## src/rtl/multiply_num.sv

```systemverilog
// multiply_num: sequential shift-add multiplier, product = multiplicand*multiplier + addend, one step per clock
module multiply_num #(
   parameter int N = 16
) (
   input  logic           clk,
   input  logic           reset,
   input  logic           enable,
   input  logic [N-1:0]   multiplicand,
   input  logic [N-1:0]   multiplier,
   input  logic [N-1:0]   addend,
   output logic [2*N-1:0] product,
   output logic           fits_n,
   output logic           checkflag,
   output logic           busy
);
   localparam int CW = (N > 1) ? $clog2(N) : 1;
   localparam logic [CW-1:0] LAST = CW'(N - 1);
   typedef enum logic [1:0] {IDLE, CALC, DONE} state_t;
   state_t state;
   logic [2*N-1:0] acc, mcand, acc_nx;
   logic [N-1:0] mplier;
   logic [CW-1:0] count;
   assign acc_nx = mplier[0] ? acc + mcand : acc;
   always_ff @(posedge clk or posedge reset)
      if (reset) begin
         state     <= IDLE;
         acc       <= '0;
         mcand     <= '0;
         mplier    <= '0;
         count     <= '0;
         product   <= '0;
         fits_n    <= 1'b0;
         checkflag <= 1'b0;
         busy      <= 1'b0;
      end else
         case (state)
            IDLE:
               if (enable) begin
                  acc    <= {{N{1'b0}}, addend};
                  mcand  <= {{N{1'b0}}, multiplicand};
                  mplier <= multiplier;
                  count  <= '0;
                  busy   <= 1'b1;
                  state  <= CALC;
               end
            CALC:
               if (!enable) begin
                  busy  <= 1'b0;
                  state <= IDLE;
               end else begin
                  acc    <= acc_nx;
                  mcand  <= mcand << 1;
                  mplier <= mplier >> 1;
                  count  <= count + 1'b1;
                  if (count == LAST) begin
                     product   <= acc_nx;
                     fits_n    <= acc_nx[2*N-1:N] == '0;
                     checkflag <= 1'b1;
                     busy      <= 1'b0;
                     state     <= DONE;
                  end
               end
            DONE:
               if (!enable) begin
                  checkflag <= 1'b0;
                  state     <= IDLE;
               end
            default: state <= IDLE;
         endcase
endmodule

```

## config.mk

```make
export PLATFORM = asap7
export DESIGN_NAME = multiply_num
export DESIGN_NICKNAME = d
export VERILOG_FILES = /design/src/rtl/multiply_num.sv
export SDC_FILE = /design/constraint.sdc
export NUM_CORES = 1
export LEC_CHECK = 0
export BUFFER_PORTS_ARGS = -buffer_cell BUFx2_ASAP7_75t_R
export CAP_MARGIN = 20
export CORE_UTILIZATION = 55
export CORNER = TC
export DETAILED_ROUTE_END_ITERATION = 10
export PLACE_DENSITY = 0.88
export SLEW_MARGIN = 20
export SYNTH_ARGS = -nofsm -noshare
export SYNTH_HDL_FRONTEND = slang
export SYNTH_SLANG_ARGS = --single-unit
```

## constraint.sdc

```tcl
# times in ps, capacitances in fF
create_clock -name clk -period 460 [get_ports clk]
set_clock_uncertainty 15 [all_clocks]
set_input_delay 23 -clock clk [delete_from_list [all_inputs] [get_ports clk]]
set_output_delay 23 -clock clk [all_outputs]
set_load 3 [all_outputs]
```

; After elaboration in Yosys (flattened, before gate mapping)
; Cells that the tools add are included.
[op_classes]
n_eq_ne = 8
addsub = 2
n_reduce_logical = 9
n_mux = 26
[op_table]
columns = cell, n
row1 = $mux 32, 5
row2 = $pmux 32 s2, 2
row3 = $add 32x32->32, 1
row4 = $mux 16, 2
row5 = $pmux 16 s2, 1
row6 = $logic_not 16->1, 1
row7 = $reduce_and 3->1, 4
row8 = $mux 2, 4
row9 = $mux 4, 2
row10 = $ne 2x2->1 const B, 4
row11 = $pmux 4 s2, 1
row12 = $mux 1, 6
row13 = $pmux 2 s3, 1
row14 = $add 4x1->4 const B, 1
row15 = $eq 4x4->1 const B, 1
row16 = $pmux 1 s2, 2
row17 = $reduce_and 4->1, 1
row18 = $reduce_bool 2->1, 2
row19 = $ne 3x3->1 const B, 1
row20 = $eq 2x1->1 const B, 1
row21 = $eq 2x2->1 const B, 1
row22 = $logic_not 2->1, 1
[word_totals]
wordCells = 54
in_bits = 51
ff_bits = 121
output_inout_bits = 35

; Logic depth before layout (Yosys ltp)
; Gate-level depths: netlist of the first run.
[logic_depth]
ltp_word = 4
depth_mapped = 12
depth_no_buf = 12

; Worst setup path before layout of the first run
; OpenSTA, ideal clock, no wires.
[synth_path]
path_kind = register -> register
from = reg mcand[1]
to = reg fits_n
stages_incl_launch_ff = 13
slack_ps = -34.5
required_time_ps = 423.9
period_less_slack_ps = 494.5
n_path_buf = 0
setup_time_ps = 21.1
arrival_time_ps = 458.4
cell_sequence = DFFASRHQNx1 > INVx1 > FAx1 > MAJx2 > OA211x2 > OR4x1 > NAND2x2 > AND5x2 > OR4x2 > XOR2x1 > AND5x1 > AND5x1 > AO32x2
[synth_between]
elab_chain_cells = 3
[synth_lines]
columns = item, line
row1 = from (decl), 20  ; logic [2*N-1:0] acc, mcand, acc_nx;
row2 = from (signal assigned), 40  ; mcand <= {{N{1'b0}}, multiplicand};
row3 = from (signal assigned), 52  ; mcand <= mcand << 1;
row4 = $add 32x32->32, 23  ; assign acc_nx = mplier[0] ? acc + mcand : acc;
row5 = $mux 32, 23
row6 = $logic_not 16->1, 57  ; fits_n <= acc_nx[2*N-1:N] == '0;
row7 = to (signal assigned), 32  ; fits_n <= 1'b0;
row8 = to (signal assigned), 57
row9 = to (decl), 12  ; output logic fits_n,
; Every way passes these cells.
; A chain may end at the register's enable or synchronous reset.

; Worst setup path after layout of the first run
[layout_path]
from = reg acc[0]
to = reg fits_n
[layout_between]
elab_chain_cells = 3
[layout_lines]
columns = item, line
row1 = from (decl), 20
row2 = from (signal assigned), 39  ; acc <= {{N{1'b0}}, addend};
row3 = from (signal assigned), 51  ; acc <= acc_nx;
row4 = $add 32x32->32, 23
row5 = $mux 32, 23
row6 = $logic_not 16->1, 57
; Every way passes these cells.

==> results of run 1 <==
-- worst min path at each step --
| stage | endpoint | slack, ps |
|---|---|---|
| global route | mcand[14] | 0.3 |
| floorplan | state[1] | 26 |
| finish | product[4] | -3 |
| global placement | mplier[12] | 41 |
| CTS | acc[2] | 0.2 |
| detailed placement | mplier[11] | 42 |
-- kinds of logic after synthesis --
family	after synthesis
AO/OA/AOI/OAI	310
flip-flops	121
other	1
adder cells (fa/ha/maj)	17
XOR/XNOR	75
buffers and inverters	174
AND/OR/NAND/NOR	328
-- Yosys cell counts, types with 16 or more instances --
library cell and number:
DFFASRHQNx1 121, INVx1 85, NAND2x1 79, AND2x2 75
BUFx2 69, AO21x1 68, AOI21x1 48, OA211x2 47
OR3x1 41, XNOR2x2 36, OA21x2 35, OAI21x1 34
XOR2x2 34, NOR2x1 32, AND4x1 27, OR2x2 26
AND3x1 24, MAJx2 16
-- flip-flops by register name, summed over array words and instances, names as in the netlist --
signal / flops
fits_n: 1
acc: 32
busy: 1
count: 4
state: 2
mcand: 32
checkflag: 1
product: 32
mplier: 16
-- critical path, stage by stage, from the launching register on --
cell,delay (ps)
DFFASRHQNx1,65
NOR2x1,22
FAx1,36
MAJx2,39
OA211x2,29
BUFx3,19
NOR2x1,11
AO21x1,36
AO21x1,35
OA211x2,40
AO21x1,25
OR4x1,40
AND5x1,25
AO32x2,33
-- final cells by class --
| cell class | count | area [µm²] |
|---|---|---|
| fill | 1024 | 74.9 |
| tie | 121 | 5.29 |
| tap | 116 | 3.38 |
| clock buffer | 18 | 3.54 |
| multi-input combinational | 730 | 81.3 |
| clock inverter | 14 | 2.45 |
| inverter | 85 | 3.76 |
| timing repair buffer | 337 | 26.4 |
| sequential | 121 | 45.9 |
-- what timing repair did --
item	4_1_cts	5_1_grt
hold endpoints to repair	122	1
resized for setup	0	2
cloned	0	0
pin swaps	10	19
setup buffers	0	8
setup endpoints to repair	4	10
hold buffers	143	1
-- report_power, final --
| part | internal (W) | switching (W) | total, W |
|---|---|---|---|
| Clock | 0.000180 | 0.000166 | 0.000346 |
| Sequential | 0.000255 | 0.0000407 | 0.000295 |
| Combinational | 0.000270 | 0.000237 | 0.000507 |
-- placed cells by master (no fill, tap or decap), drive strengths merged, types with 10 or more instances in the layout --
cell / n
AO22: 10
NAND2: 80
NOR2: 32
BUF: 355
INV: 95
OR3: 41
AND4: 27
OR2: 26
OA22: 14
OA211: 47
OA21: 35
OAI21: 34
AO21: 68
XOR2: 35
XNOR2: 40
AOI21: 48
OAI22: 11
AND2: 75
AND3: 24
OR4: 12
DFFASRHQN: 121
TIEHI: 121
AOI211: 15
MAJ: 16
-- metal layers --
metal | GRT usage, % | up-vias
M1 | - | 4196
M2 | 29.4 | 6281
M3 | 27.2 | 1021
M4 | 3.23 | 110
M5 | 3.11 | 4
M6 | 0 | 0
M7 | 0 | -
-- per-stage QoR --
| stage | worst slack [ps] | cells |
|---|---|---|
| final | -23.3 | 1542 |
| after global placement | -20.0 | 1360 |
| after global routing | -30.2 | 1542 |
| after CTS | -18.7 | 1535 |
| after detailed placement | -26.8 | 1360 |
| after floorplan | -32.1 | 1146 |
==> results.sh, run 1 <==
export IMPL_fin_crit_sh_pct=105
export IMPL_ys_seq_area_share_pct=33.2
export IMPL_path_class="register to register"
export IMPL_rows=58
export IMPL_drv_cap=0
export IMPL_grt_overflow_total=0
export IMPL_fp_dieH_um=17.8
export IMPL_drt_iter0_drc=231
export IMPL_syn_area_um2=138
export IMPL_synth_compound_area_share_pct=26.7
export IMPL_synth_fa_ha_area_share_pct=1.67
export IMPL_crit_fanout=4
export IMPL_yosysWarnings=1
export IMPL_grt_max_degree=89
export IMPL_p_per_area_nw_per_um2=6680
export IMPL_synth_top_area_cell="DFFASRHQNx1"
export IMPL_fin_ws_ps=-23.3
export IMPL_period_minus_slack_ps=483
export IMPL_violations="hold timing, setup timing"
export IMPL_place_congestion=0.631
export IMPL_synth_seq_cells=121
export IMPL_wl_m2_um=1070
export IMPL_tightest_slew_ps=231
export IMPL_fin_setup_tns_ps=-62.5
export IMPL_vias_per_cell=7.53
export IMPL_finalSetupViolCount=10
export IMPL_clock_path_buffers=2
export IMPL_outcome="finished, violations left"
export IMPL_vias=11600
export IMPL_insertion_delay_ps=87
export IMPL_grt_use_total_pct=12.9
export IMPL_synthToLayoutAreaGrowth_pct=24.7
export IMPL_synth_comb_area_leader="compound AO/OA/AOI/OAI gates"
export IMPL_p_leak_nw=142
export IMPL_synth_area_top_cells="DFFASRHQNx1 (33%), NAND2x1 (5.0%), AND2x2 (4.8%)"
export IMPL_fp_dieW_um=17.8
export IMPL_whs_ps=-3.30
export IMPL_route_m4_wl_um=494
export IMPL_fin_area_um2=172
export IMPL_cp_arrival_ps=545
export IMPL_clockRootBuffer="BUFx4"
export IMPL_start_kind="register"
export IMPL_min_path_type="input port to asynchronous set/reset pin"
export IMPL_crit_required_ps=522
export IMPL_timing_rr_start="acc[0]"
export IMPL_hold_viol=4
export IMPL_maxSlewHeadroom_pct=27.7
export IMPL_peakVddDrop_mv=3.37
export IMPL_crit_start="acc[0]"
export IMPL_final_util_pct=69.7
export IMPL_dr_wl_m3_um=1720
export IMPL_grt_pass1_wl_um=5340
export IMPL_final_nets=1465
export IMPL_report_final_slew_viol_count=0
export IMPL_diodes=0
export IMPL_yosysUniqueCellTypes=47
export IMPL_io_buffers=85
export IMPL_synth_top_area_share_pct=33.2
export IMPL_synth_cells=1026
export IMPL_reg2reg_depth=13
export IMPL_dp_hpwl_um=2280
export IMPL_endpoint_kind="register"
export IMPL_wl_um=3390
export IMPL_initial_core_util_pct=55.9
export IMPL_synth_xor_area_share_pct=8.77
export IMPL_drtAntennaViolNets=0
export IMPL_numCtsBuffers=17
export IMPL_grt_setup_unrepaired="yes"
export IMPL_clk_pin_slew_ps=19
export IMPL_cts_htree_levels=4
export IMPL_r2r_end="fits_n"
export IMPL_cts_tree="built"
export IMPL_cts_sink_count=121
export IMPL_dr_pass1_iters=6
export IMPL_async_flop_share_pct=100
export IMPL_fmaxAchievable_mhz=2070
export IMPL_fp_dieArea_um2=318
export IMPL_grt_pass1_vias=10600
export IMPL_wire_per_inst_um=2.20
export IMPL_drc=0
export IMPL_power_w=0.00115
export IMPL_crit_end="fits_n"
export IMPL_rrSetupSlack_ps=-23
export IMPL_num_io_pins=86
export IMPL_syn_area_per_cell_um2=0.134
export IMPL_coreArea_um2=247
export IMPL_layout_drive_gt1_share_pct=46.8
export IMPL_synth_simple_area_share_pct=21.7
export IMPL_synth_ff_type="DFFASRHQNx1"
export IMPL_placed_cell_area_um2=155
export IMPL_top_layer="M6"
Note: power is estimated with default switching activity, not from simulation.
==> run 2, diff against run 1 <==
Settings changed: ABC_CLOCK_PERIOD_IN_PS set to 460, HOLD_SLACK_MARGIN set to 10.0.
==> run 2 against run 1 <==
The flow finishes with violations (setup timing). Non-clock buffer count up 25. Die area unchanged. Wire length up 4.7%. Design area up 1.1%. Critical path depth down 1. Cell count up 1.6%. Sequential share of layout area down 0.28 points. Combinational power up 2%.
==> results.sh, run 2 (same netlist as run 1, synthesis figures left out) <==
export IMPL_violations="setup timing"
export IMPL_min_path_type="input port to register"
export IMPL_nFillCells=1019
export IMPL_grt_overflow_total=0
export IMPL_drt_iter0_drc=330
export IMPL_fin_crit_sh_pct=106
export IMPL_coreArea_um2=247
export IMPL_fin_ws_ps=-29.2
export IMPL_reg2reg_depth=12
export IMPL_fmaxAchievable_mhz=2040
export IMPL_insertion_delay_ps=87
export IMPL_place_congestion=0.631
export IMPL_clock_path_buffers=2
export IMPL_outcome="finished, violations left"
export IMPL_drtAntennaViolNets=0
export IMPL_cts_sink_count=121
export IMPL_cp_arrival_ps=539
export IMPL_initial_core_util_pct=55.9
export IMPL_fp_dieW_um=17.8
export IMPL_tightest_slew_ps=203
export IMPL_layout_common_cells="BUFx2 (254), DFFASRHQNx1 (121), TIEHIx1 (121), BUFx3 (104), INVx1 (83)"
export IMPL_power_w=0.00116
export IMPL_grt_use_total_pct=13.2
export IMPL_crit_start="acc[0]"
export IMPL_period_minus_slack_ps=489
export IMPL_wire_per_inst_um=2.26
export IMPL_cts_tree="built"
export IMPL_grt_max_degree=89
export IMPL_p_per_area_nw_per_um2=6680
export IMPL_report_final_slew_viol_count=0
export IMPL_io_buffers=85
export IMPL_wl_um=3550
export IMPL_fp_dieArea_um2=318
export IMPL_endpoint_kind="register"
export IMPL_grt_pass1_wl_um=5450
export IMPL_dr_pass1_iters=4
export IMPL_num_io_pins=86
export IMPL_drv_cap=0
export IMPL_hold_viol=0
export IMPL_rows=58
export IMPL_clockRootBuffer="BUFx4"
export IMPL_synthToLayoutAreaGrowth_pct=26.0
export IMPL_grt_setup_unrepaired="yes"
export IMPL_fin_area_um2=174
export IMPL_maxSlewHeadroom_pct=36.5
export IMPL_layout_commonest_cell="BUFx2"
export IMPL_vias_per_cell=7.57
export IMPL_rrSetupSlack_ps=-29
export IMPL_start_kind="register"
export IMPL_crit_end="fits_n"
export IMPL_cts_htree_levels=4
export IMPL_crit_fanout=3
export IMPL_peakVddDrop_mv=3.40
export IMPL_grt_pass1_vias=10800
export IMPL_path_class="register to register"
export IMPL_finalSetupViolCount=11
export IMPL_layout_drive_gt1_share_pct=47.9
export IMPL_diodes=0
export IMPL_placed_cell_area_um2=155
export IMPL_vias=11900
export IMPL_r2r_end="fits_n"
export IMPL_clk_pin_slew_ps=19
export IMPL_dp_hpwl_um=2280
export IMPL_timing_rr_start="acc[0]"
export IMPL_numCtsBuffers=17
export IMPL_crit_required_ps=509
export IMPL_top_regs="acc (32), mcand (32), product (32)"
export IMPL_final_nets=1490
export IMPL_fp_dieH_um=17.8
export IMPL_p_leak_nw=144
export IMPL_drc=0
## run 2: critical path, cell delays in order, from the launching register on
cell         delay [ps]
DFFASRHQNx1          71
NOR2x1               22
FAx1                 29
MAJx2                40
OA211x2              34
OR4x1                48
AND2x2               30
AND3x1               17
OR4x2                43
XOR2x1               16
AND5x1               37
AND5x1               36
AO32x2               28
## run 2: what timing repair did
item / 4_1_cts / 5_1_grt
setup buffers: 0 / 7
hold buffers: 169 / 1
endpoints found under the hold margin: 122 / 1
setup endpoints to repair: 4 / 9
gates resized for setup: 0 / 5
pin swaps: 10 / 18
## run 2: cell type report
class	instances	area, µm²	area share (%)
Multi-Input combinational cell	730	81.3	46.8
Tap cell	116	3.38	1.95
Clock buffer	18	3.54	2.04
Inverter	85	3.76	2.16
Sequential cell	121	45.9	26.4
Timing Repair Buffer	362	28.3	16.3
Clock inverter	14	2.45	1.41
Tie cell	121	5.29	3.04
## run 2: layer usage
metal / GRT usage, % / vias to the layer above / routed length, µm
M1: - / 4245 / -
M2: 29.6 / 6377 / 1090
M3: 27.9 / 1121 / 1820
M4: 3.57 / 114 / 532
M5: 3.41 / 0 / 112
M6: 0 / 0 / 0
M7: 0 / - / 0
## run 2: stage by stage
stage,cells,utilization [%],setup WS [ps],hold WS (ps),TNS (ps)
6_report,1567,70.4,-29.2,11.3,-92.3
5_1_grt,1567,70.4,-38.9,11.1,-216
4_1_cts,1561,70.2,-18.7,10.1,-23.1
3_5_place_dp,1360,62.7,-26.8,41.7,-36.1
3_3_place_gp,1360,62.7,-20.0,41.3,-20.0
2_1_floorplan,1146,-,-32.1,25.8,-32.1
## run 2: how the worst min path moves through the flow
| stage | startpoint | endpoint | slack [ps] | cells past startpoint |
|---|---|---|---|---|
| 2_1_floorplan | enable | state[1] | 26 | 3 |
| 3_3_place_gp | mplier[12] | mplier[12] | 41 | 1 |
| 3_5_place_dp | mplier[11] | mplier[11] | 42 | 1 |
| 4_1_cts | multiplier[4] | mplier[4] | 10 | 7 |
| 5_1_grt | multiplier[2] | mplier[2] | 11 | 7 |
| 6_report | multiplier[2] | mplier[2] | 11 | 7 |
## run 2: power breakdown
part	switching (W)	total (W)	internal, W
combinational	0.000244	0.000519	0.000275
sequential	0.0000402	0.000295	0.000255
clock	0.000168	0.000348	0.000180
total	0.000451	0.00116	0.000710
